$ cat config.mk
export PLATFORM = ihp-sg13g2
export DESIGN_NAME = decomp_sram_arbiter
export DESIGN_NICKNAME = d
export VERILOG_FILES = /design/src/rtl/decomp_pkg.sv /design/src/rtl/rr_pick.sv /design/src/rtl/decomp_sram_arbiter.sv
export SDC_FILE = /design/constraint.sdc
export NUM_CORES = 1
export LEC_CHECK = 0
export BUFFER_PORTS_ARGS = -buffer_cell sg13g2_buf_2
export CAP_MARGIN = 20
export CORE_ASPECT_RATIO = 1.2
export CORE_UTILIZATION = 30
export DETAILED_ROUTE_END_ITERATION = 16
export MAX_ROUTING_LAYER = Metal4
export PLACE_DENSITY = 0.74
export SYNTH_ARGS = -nofsm -noshare
export SYNTH_HDL_FRONTEND = slang
export SYNTH_SLANG_ARGS = --single-unit
export TNS_END_PERCENT = 30
$ cat constraint.sdc
create_clock -name Clock -period 2.2 [get_ports Clock]
set_input_delay 0 -clock Clock [delete_from_list [all_inputs] [get_ports Clock]]
set_output_delay 0 -clock Clock [all_outputs]
set_load 0.05 [all_outputs]
$ cat src/rtl/decomp_pkg.sv
// Shared types and constants for the decompressor SRAM arbiter and its requesters.
// Requesters use the plane offsets to place the U and V planes in SRAM.
package decomp_pkg;

    localparam int SRAM_ADDR_W = 18;
    localparam int SRAM_DATA_W = 16;

    localparam int U_OFFSET = 38400;
    localparam int V_OFFSET = 57600;

    typedef enum logic {
        ARB_IDLE = 1'b0,
        ARB_OWN  = 1'b1
    } arb_state_t;

endpackage

$ cat src/rtl/rr_pick.sv
// Combinational round-robin picker: first request at or after `pointer`, wrapping,
// ignoring channels in `exclude`. Produces a one-hot pick and a found flag.
module rr_pick #(
    parameter int N_CH  = 3,
    parameter int PTR_W = 2
) (
    input  logic [N_CH-1:0]  req,
    input  logic [PTR_W-1:0] pointer,
    input  logic [N_CH-1:0]  exclude,
    output logic [N_CH-1:0]  pick,
    output logic             found
);

    logic [N_CH-1:0]  cand;
    logic [PTR_W-1:0] idx;

    always_comb begin
        pick  = '0;
        found = 1'b0;
        idx   = '0;
        cand  = req & ~exclude;
        for (int k = 0; k < N_CH; k++) begin
            idx = PTR_W'((int'(pointer) + k) % N_CH);
            if (!found && cand[idx]) begin
                pick[idx] = 1'b1;
                found     = 1'b1;
            end
        end
    end

endmodule

$ cat src/rtl/decomp_sram_arbiter.sv
// Round-robin SRAM port arbiter with burst lock/cap for the decompressor requesters.
// Read data returns to the issuing channel through a fixed-latency tagged pipe.
module decomp_sram_arbiter
    import decomp_pkg::*;
#(
    parameter int N_CH         = 3,
    parameter int MAX_BURST    = 8,
    parameter int READ_LATENCY = 2
) (
    input  logic                        Clock,
    input  logic                        Resetn,
    input  logic [N_CH-1:0]             req,
    input  logic [N_CH*SRAM_ADDR_W-1:0] req_addr,
    input  logic [N_CH*SRAM_DATA_W-1:0] req_wdata,
    input  logic [N_CH-1:0]             req_we_n,
    output logic [N_CH-1:0]             grant,
    output logic [N_CH-1:0]             rvalid,
    output logic [SRAM_DATA_W-1:0]      rdata,
    output logic [SRAM_ADDR_W-1:0]      SRAM_address,
    output logic [SRAM_DATA_W-1:0]      SRAM_write_data,
    output logic                        SRAM_we_n,
    input  logic [SRAM_DATA_W-1:0]      SRAM_read_data,
    output arb_state_t                  arb_state
);

    localparam int TAG_W = (N_CH > 1) ? $clog2(N_CH) : 1;
    localparam int CNT_W = (MAX_BURST > 1) ? $clog2(MAX_BURST) : 1;

    // Valid/ready style contract: a channel's access happens in every cycle where
    // grant[i] and req[i] are both high; there is no separate strobe or stall.

    arb_state_t        state_q, state_d;
    logic [N_CH-1:0]   grant_q, grant_d;
    logic [TAG_W-1:0]  owner_q, owner_d;
    logic [TAG_W-1:0]  rr_q, rr_d;
    logic [CNT_W-1:0]  burst_cnt_q, burst_cnt_d;

    logic [N_CH-1:0]   pick_oh;
    logic              pick_found;
    logic [TAG_W-1:0]  pick_idx;
    logic [TAG_W-1:0]  pick_next;
    logic [TAG_W-1:0]  owner_next;
    logic              owner_req;
    logic              access;
    logic              read_access;

    logic [READ_LATENCY-1:0] pipe_valid;
    logic [TAG_W-1:0]        pipe_tag [READ_LATENCY];

    // In ARB_OWN the pointer already sits at owner+1, so one picker serves both
    // the idle search and the owner-excluded re-arbitration.
    rr_pick #(
        .N_CH  (N_CH),
        .PTR_W (TAG_W)
    ) u_rr_pick (
        .req     (req),
        .pointer (rr_q),
        .exclude ((state_q == ARB_OWN) ? grant_q : '0),
        .pick    (pick_oh),
        .found   (pick_found)
    );

    always_comb begin
        pick_idx = '0;
        for (int i = 0; i < N_CH; i++) begin
            if (pick_oh[i]) pick_idx = TAG_W'(i);
        end
    end

    assign pick_next  = (pick_idx == TAG_W'(N_CH - 1)) ? '0 : pick_idx + TAG_W'(1);
    assign owner_next = (owner_q  == TAG_W'(N_CH - 1)) ? '0 : owner_q + TAG_W'(1);
    assign owner_req  = |(grant_q & req);
    assign access     = (state_q == ARB_OWN) && owner_req;

    always_comb begin
        SRAM_address    = '0;
        SRAM_write_data = '0;
        SRAM_we_n       = 1'b1;
        for (int i = 0; i < N_CH; i++) begin
            if (grant_q[i] && req[i]) begin
                SRAM_address    = req_addr[i*SRAM_ADDR_W +: SRAM_ADDR_W];
                SRAM_write_data = req_wdata[i*SRAM_DATA_W +: SRAM_DATA_W];
                SRAM_we_n       = req_we_n[i];
            end
        end
    end

    assign read_access = access && SRAM_we_n;

    always_comb begin
        state_d     = state_q;
        grant_d     = grant_q;
        owner_d     = owner_q;
        rr_d        = rr_q;
        burst_cnt_d = burst_cnt_q;
        case (state_q)
            ARB_IDLE: begin
                if (pick_found) begin
                    state_d     = ARB_OWN;
                    grant_d     = pick_oh;
                    owner_d     = pick_idx;
                    rr_d        = pick_next;
                    burst_cnt_d = '0;
                end
            end
            ARB_OWN: begin
                if (!owner_req) begin
                    burst_cnt_d = '0;
                    if (pick_found) begin
                        grant_d = pick_oh;
                        owner_d = pick_idx;
                        rr_d    = pick_next;
                    end else begin
                        state_d = ARB_IDLE;
                        grant_d = '0;
                        rr_d    = owner_next;
                    end
                end else if (burst_cnt_q == CNT_W'(MAX_BURST - 1)) begin
                    // Cap reached: hand over if anyone else waits, else restart the count.
                    burst_cnt_d = '0;
                    if (pick_found) begin
                        grant_d = pick_oh;
                        owner_d = pick_idx;
                        rr_d    = pick_next;
                    end
                end else begin
                    burst_cnt_d = burst_cnt_q + CNT_W'(1);
                end
            end
            default: begin
                state_d = ARB_IDLE;
                grant_d = '0;
            end
        endcase
    end

    always_ff @(posedge Clock or negedge Resetn) begin
        if (!Resetn) begin
            state_q     <= ARB_IDLE;
            grant_q     <= '0;
            owner_q     <= '0;
            rr_q        <= '0;
            burst_cnt_q <= '0;
        end else begin
            state_q     <= state_d;
            grant_q     <= grant_d;
            owner_q     <= owner_d;
            rr_q        <= rr_d;
            burst_cnt_q <= burst_cnt_d;
        end
    end

    always_ff @(posedge Clock or negedge Resetn) begin
        if (!Resetn) begin
            pipe_valid <= '0;
            for (int s = 0; s < READ_LATENCY; s++) pipe_tag[s] <= '0;
        end else begin
            pipe_valid[0] <= read_access;
            pipe_tag[0]   <= owner_q;
            for (int s = 1; s < READ_LATENCY; s++) begin
                pipe_valid[s] <= pipe_valid[s-1];
                pipe_tag[s]   <= pipe_tag[s-1];
            end
        end
    end

    always_comb begin
        rvalid = '0;
        for (int i = 0; i < N_CH; i++) begin
            rvalid[i] = pipe_valid[READ_LATENCY-1] && (pipe_tag[READ_LATENCY-1] == TAG_W'(i));
        end
    end

    assign rdata     = pipe_valid[READ_LATENCY-1] ? SRAM_read_data : '0;
    assign grant     = grant_q;
    assign arb_state = state_q;

endmodule

== Word-level counts from Yosys, hierarchy flattened ==
Index checks and enable logic that the tools add are counted.
W data, S select, Z words.
Word-level totals
  register bits: 17
  bits of input ports: 126
  logic and storage cells: 106
Cells by class
  $add $sub $neg: 5
  div/mod/pow operators: 3
  $lt $le $gt $ge: 6
  eq/ne operators: 7
  multiplexer cells: 54
  bitwise logic cells: 6
  reductions and logical operators: 17
Operators by type and width (count)
  $mod A32 B3 Y32 const B: 2
  $mux W16: 4
  $mux W18: 3
  $mux W3: 11
  $mod A3 B3 Y32 const B: 1
  $mux W2: 10
  $mux W1: 15
  $logic_and A1 B1 Y1: 13
  $pmux W3 S2: 2
  $lt A2 B3 Y1 const B: 3
  $pmux W2 S2: 2
  $and A3 B3 Y3: 2
  $bmux W1 S2: 3
  $demux W1 S2: 3
  $eq A2 B2 Y1 const B: 3
  $ge A2 B1 Y1 const B: 3
  $or A3 B3 Y3: 2
  $add A2 B1 Y2 const B: 2
  $add A2 B1 Y3 const B: 1
  $add A2 B2 Y3 const B: 1
  $add A3 B1 Y3 const B: 1
  $eq A3 B3 Y1 const B: 1
  $ne A3 B2 Y1 const B: 1
  $not A3 Y3: 1
  other kinds (7): 8

== Depth between registers and ports, before layout ==
Gate-level depths: netlist of the first run.
  depth after elaboration: 20
  gate-level depth with buffers: 6
  depth with buffers taken out: 5

== Modules after synthesis ==
From an unflattened synthesis of the first run, not the netlist that was laid out.
Unflattened totals
  cells, all modules: 228
  area, all modules: 2765.6 µm²
By module, submodules not included
  decomp_sram_arbiter: times used 1, cells an instance 213, area each 2616.9 µm², sequential area each 832.8 µm²
  rr_pick: times used 1, cells an instance 15, area each 148.8 µm², sequential area each 0.0 µm²

== Worst setup path after synthesis of the first run ==
Ideal clock, no wire load.
  kind: register to output
  from: register grant_q[1], in the netlist grant[1]
  to: output SRAM_address[0]
  arrival: 1.233 ns
  setup slack: 0.967 ns
  cell stages (with the launch flop): 7
  path through: dfrbpq_1 -> and2_1 -> buf_2 -> nor2_2 -> buf_1 -> a22oi_1 -> a21oi_1
On the way
  cells in the longest elaborated chain, start to end: 3
Ends and longest elaborated chain
  start: declaration: line decomp_sram_arbiter.sv:33  | logic [N_CH-1:0] grant_q, grant_d;
  start signal: assignment: line decomp_sram_arbiter.sv:146  | grant_q <= grant_d;
  $logic_and A1 B1 Y1: line decomp_sram_arbiter.sv:80  | if (grant_q[i] && req[i]) begin
  $mux W18 (2 in series): line decomp_sram_arbiter.sv:80
  end: declaration: line decomp_sram_arbiter.sv:19  | output logic [SRAM_ADDR_W-1:0] SRAM_address,
No other way between the ends.

== Worst setup path after layout of the first run ==
  from: register grant_q[0], in the netlist grant[0]
  to: output SRAM_write_data[13]
On the way
  cells in the longest elaborated chain, start to end: 4
Ends and longest elaborated chain
  $logic_and A1 B1 Y1: line decomp_sram_arbiter.sv:80
  $mux W16 (3 in series): line decomp_sram_arbiter.sv:80
  end: declaration: line decomp_sram_arbiter.sv:20  | output logic [SRAM_DATA_W-1:0] SRAM_write_data,
No other way between the ends.

==> results of run 1 <==
==> flip-flops by register name, indices dropped and copies added, names as in the netlist <==
name / flops
pipe_tag: 4
burst_cnt_q: 3
grant: 3
owner_q: 2
pipe_valid: 2
rr_q: 2
arb_state: 1
==> per-layer routing <==
layer	share of wire (%)	routed length (um)	global-route usage (%)
Metal2	55	6160	23.2
Metal3	42	4790	12.7
Metal4	3.0	333	0
Metal5	0	0	-
==> report_power, final <==
part           internal (mW)  switching, mW
clock                 0.0873         0.0698
combinational          0.477           1.00
sequential             0.590         0.0696
total                   1.15           1.14
==> kinds of logic (layout without fill, tap and decap cells) <==
kind of cell	count (synthesis)	after routing	synth area share, %
and+or+nand+nor	103	103	31.5
AOI/OAI and AO/OA	85	85	31.0
buffers and inverters	26	224	7.09
DFF	17	17	29.9
xor gates and xnor gates	1	1	0.520
==> synth_stat cells, drive strengths merged <==
master  number
a21oi       37
nand4        1
and4         1
inv          8
nand3b       1
dfrbpq      17
buf         18
o21ai        5
nor4         2
nor3         4
nand3       11
xnor2        1
a221oi       1
and2        20
nor2        36
a21o         7
nand2       14
or2          5
nor2b        2
nand2b       3
and3         3
a22oi       35
==> cell usage in the layout (no fill, tap or decap), types with 6 or more instances in the layout <==
cell type	instances
a22oi_1	35
buf_1	25
buf_2	183
and2_1	20
nand2_1	14
a21oi_1	37
dfrbpq_1	17
a21o_1	6
nor2_1	35
nand3_1	11
inv_1	10
==> critical path, stage by stage, from the launching register on <==
cell and delay, ns:
dfrbpq_1 0.24, nand2_1 0.13, nor2_2 0.11, buf_1 0.18, buf_1 0.19, buf_1 0.19
a22oi_1 0.13, a21oi_1 0.10, buf_2 0.16
==> stage by stage <==
stage	cell area [um2]	hold slack, ns	utilization [%]	std cells	power [mW]
after global placement	4480	0.184	50.3	422	2.13
after global routing	4570	0.0146	51.3	430	2.43
after CTS	4570	0.0204	51.3	430	2.31
after detailed placement	4480	0.186	50.3	422	2.15
final	4570	0.0204	51.3	430	2.30
after floorplan	2790	0.0970	-	232	1.68
==> how the worst max path moves through the flow <==
stage / end / depth (start not counted) / startpoint
floorplan: SRAM_address[0] / 6 / grant[1]
global placement: SRAM_write_data[13] / 8 / grant[1]
detailed placement: SRAM_write_data[13] / 8 / grant[0]
CTS: SRAM_write_data[13] / 8 / grant[0]
global route: SRAM_write_data[13] / 8 / grant[0]
finish: SRAM_write_data[13] / 8 / grant[0]
==> final cells by class <==
type                    count  area, um2
inverters                   8       49.0
clock buffers               5       72.6
multi-input cells         189       1760
fillers                   563       4340
repair buffers            208       1840
clock inverters             3       16.3
flip-flops and latches     17        833
==> results.cfg, run 1 <==
[power]
p_leak_nw = 296
ir_drop_mv = 3.08
power.density_mw_per_mm2 = 503

[synth]
syn_nets = 358
yosysTopAreaCellShare_pct = 29.9
syn_avg_cell_area_um2 = 12.0
synth_cells = 232
synth_top_cell_by_area = dfrbpq_1
ys_warn_count = 1
synthDistinctLibCells = 28
synth_area_leaders = dfrbpq_1, a22oi_1, a21oi_1
synth_seq_cells = 17
mappedNetlistArea_mm2 = 0.00279
yosysSeqAreaShare_pct = 29.9

[sta]
fin_tns_setup_ns = 0
slew_violations = 0
finClkSkew_ns = 0.00521
drv_fanout = 0
hold_viol_final = 0
tightest_slew_ns = 0.302
period_needed_ns = 1.62
setup_ws_ns = 0.575
rsz0062_at_grt = false
post-route-period-util_pct = 73.8
fmax_mhz = 616
slew_headroom_pct = 87.9
setup_viol = 0

[grt]
antenna_found_initial = 0
overflow = 0
grt_max_degree = 9
grt_pass1_wl_um = 16600
grt_pass1_vias = 2392
groute.usage.overall_pct = 12.0

[floorplan]
die_w_um = 123
initial_core_util_pct = 31.3
core_mm2 = 0.00892
die_h_um = 141
n_tap_cell = 0
io_pins = 184
placement_rows = 27
die_area_mm2 = 0.0173

[place]
numPortBuffers = 183
place_congestion = 0.748
dp_hpwl_um = 10000
pre_cts_ws_ns = 0.805

[clocking]
cts_num_sinks = 17
cts_tree = built
root_buffer = buf_4
cts.path.max_buffers = 2
htreeDepth = 2
clk_pin_slew_ns = 0.04
clk_latency_ns = 0.18
cts_setup_buffers = 0
hold_buffers = 0
cts-resized-gates = 0
cts_made_buffers = 5

[critical_path]
crit_type = reg2out
critPathLaunchType = register
reg2reg_depth = 5
crit_fanout = 8
cp.required_ns = 2.20
r2r-end = owner_q[1]
crit_path_end_kind = output port
rrSetupSlack_ns = 1.06
rr_startpoint = grant[2]
arrival_ns = 1.62

[outcome]
status = finished clean

[detailed_routing]
drc_errors = 0
dr.first_iter.drc_count = 164
dr.pass1.iters = 4
drtAntennaViolNets = 0
vias = 2362
totalWireLength_um = 11300
avgViaCountPerCell = 5.49
wire_per_inst_um = 26.2

[final_layout]
drive_gt1_share_pct = 45.1
syn2layout_area_growth_pct = 63.8
nNetsFinal = 555
diodes = 0

[hold_path]
hold_class = in2async

[job]
drv_cap = 0
No activity file was read; power rests on OpenSTA's default activity.
==> run 2, diff against run 1 <==
ABC_AREA = 1   (was unset)
clock period = 1.4 ns   (was 2.2 ns; I/O delays follow)
==> results.cfg, run 2 <==
[sta]
rsz0062_at_grt = true
tightest_slew_ns = 0.250
hold_ws_ns = 0.0425
hold_viol_final = 0
post-route-period-util_pct = 90.6
period_needed_ns = 1.27
slew_headroom_pct = 90.0
finClkSkew_ns = 0.00139
fmax_mhz = 788
slew_violations = 0
drv_fanout = 0
setup_viol = 0

[clocking]
cts.path.max_buffers = 2
cts_made_buffers = 5
htreeDepth = 2
clk_pin_slew_ns = 0.04
root_buffer = buf_4
cts_tree = built
cts_setup_buffers = 0
clk_latency_ns = 0.18
cts_num_sinks = 17
hold_buffers = 0

[synth]
yosysMostFrequentCell = nand2_1
synth_cells = 300
synth_ff_type = dfrbpq_1
synthDistinctLibCells = 21
syn_avg_cell_area_um2 = 10.5
synth_top_cell_by_area = dfrbpq_1
yosysTopAreaCellShare_pct = 26.5
mappedNetlistArea_mm2 = 0.00314
netlist_top_cells_count = nand2_1, a21oi_1, nor2_1, o21ai_1, nand2b_1
synth_seq_cells = 17
syn_nets = 426
synth_area_leaders = dfrbpq_1, a21oi_1, o21ai_1
yosysSeqAreaShare_pct = 26.5
ys_warn_count = 1

[power]
power.density_mw_per_mm2 = 738
p_leak_nw = 346
power.total_mw = 3.68
ir_drop_mv = 18.8

[detailed_routing]
drc_errors = 0
avgViaCountPerCell = 5.07
totalWireLength_um = 11600
dr.first_iter.drc_count = 82
vias = 2544
drtAntennaViolNets = 0
dr.pass1.iters = 4
wire_per_inst_um = 23.2

[floorplan]
die_area_mm2 = 0.0189
n_tap_cell = 0
initial_core_util_pct = 30.8
core_mm2 = 0.0102
die_h_um = 147
die_w_um = 128
io_pins = 184
placement_rows = 29

[place]
dp_hpwl_um = 10200
numPortBuffers = 183
place_congestion = 0.697

[grt]
grt_max_degree = 9
groute.usage.overall_pct = 10.9
antenna_found_initial = 0
grt_pass1_wl_um = 16900
overflow = 0
grt_pass1_vias = 2523

[critical_path]
cp.required_ns = 1.40
arrival_ns = 1.27
path_cells = nand2_2, inv_1, buf_2, buf_1, a21oi_1, o21ai_1, buf_4
critPathLaunchType = register
slowest_stage = dfrbpq_1
crit_path_end_kind = output port
crit_fanout = 8
slowest_delay_ns = 0.23
crit_type = reg2out

[final_layout]
utilization_pct = 48.8
regMostFlops = pipe_tag
mostFrequentLayoutCell = buf_2
fillers = 688
multi_input_area_mm2 = 0.00201
nNetsFinal = 627
largest_reg_flops = 4
layout_common_cells = buf_2, nand2_1, a21oi_1
drive_gt1_share_pct = 39.8
diodes = 0
syn2layout_area_growth_pct = 58.6
seq_area_um2 = 833

[job]
drv_cap = 0

[hold_path]
hold_class = in2async

[outcome]
status = finished clean
==> run 2: kinds of logic (layout without fill, tap and decap cells) <==
kind of cell	count (synthesis)	in the layout	synth area share, %
buffers and inverters	50	252	9.76
XOR/XNOR	1	1	0.462
AO/OA/AOI/OAI	80	80	23.3
flip-flops	17	17	26.5
AND/OR/NAND/NOR	152	152	40.0
==> run 2: through the flow <==
| step | std cells | setup slack [ns] | setup TNS [ns] | area [um2] |
|---|---|---|---|---|
| 6_report | 502 | 0.132 | 0 | 4980 |
| 5_1_grt | 502 | -0.00121 | -0.00121 | 4980 |
| 2_1_floorplan | 300 | 0.0860 | 0 | 3140 |
| 4_1_cts | 502 | 0.00922 | 0 | 4960 |
| 3_3_place_gp | 494 | 0.231 | 0 | 4880 |
| 3_5_place_dp | 494 | 0.197 | 0 | 4880 |
==> run 2: power by group <==
part | switching [mW] | total [mW] | internal (mW)
combinational | 1.65 | 2.41 | 0.752
clock | 0.105 | 0.243 | 0.137
sequential | 0.0911 | 1.03 | 0.937
==> run 2: worst paths after layout <==
kind | slack, ns | start | cells past startpoint | end
max | 0.13 | grant[2] | 7 | SRAM_write_data[15]
min | 0.04 | Resetn | 1 | pipe_tag[3]
max reg2reg | 0.18 | rr_q[1] | 10 | grant[1]
min reg2reg | 0.19 | pipe_valid[0] | 0 | pipe_valid[1]
max in group asynchronous | 1.11 | Resetn | 2 | owner_q[1]
min in group Clock | 0.12 | req_we_n[2] | 4 | pipe_valid[0]
==> run 2: layout make-up <==
| class | count | area share, % |
|---|---|---|
| clock buffers | 5 | 1.46 |
| multi-input cells | 233 | 40.4 |
| inverters | 35 | 3.83 |
| clock inverters | 3 | 0.328 |
| flip-flops and latches | 17 | 16.7 |
| repair buffers | 209 | 37.3 |
==> run 2: layer usage <==
| metal | global-route usage, % | vias to the layer above | wire length (um) |
|---|---|---|---|
| Metal5 | - | - | 0 |
| Metal4 | 0 | 0 | 328 |
| Metal3 | 11.2 | 57 | 4640 |
| Metal2 | 21.6 | 1108 | 6650 |
| Metal1 | - | 1379 | - |
==> run 2: repair_timing <==
action / in CTS / in global routing
resized for setup: 0 / 4
endpoints found under the hold margin: 0 / 0
endpoints found under the setup margin: 0 / 35
==> run 2: critical path, delay by kind of cell (launching register included) <==
kind	cells	cell delay [ns]
simple gates	1	0.12
flops	1	0.23
buf+inv	4	0.56
compound gates	2	0.18
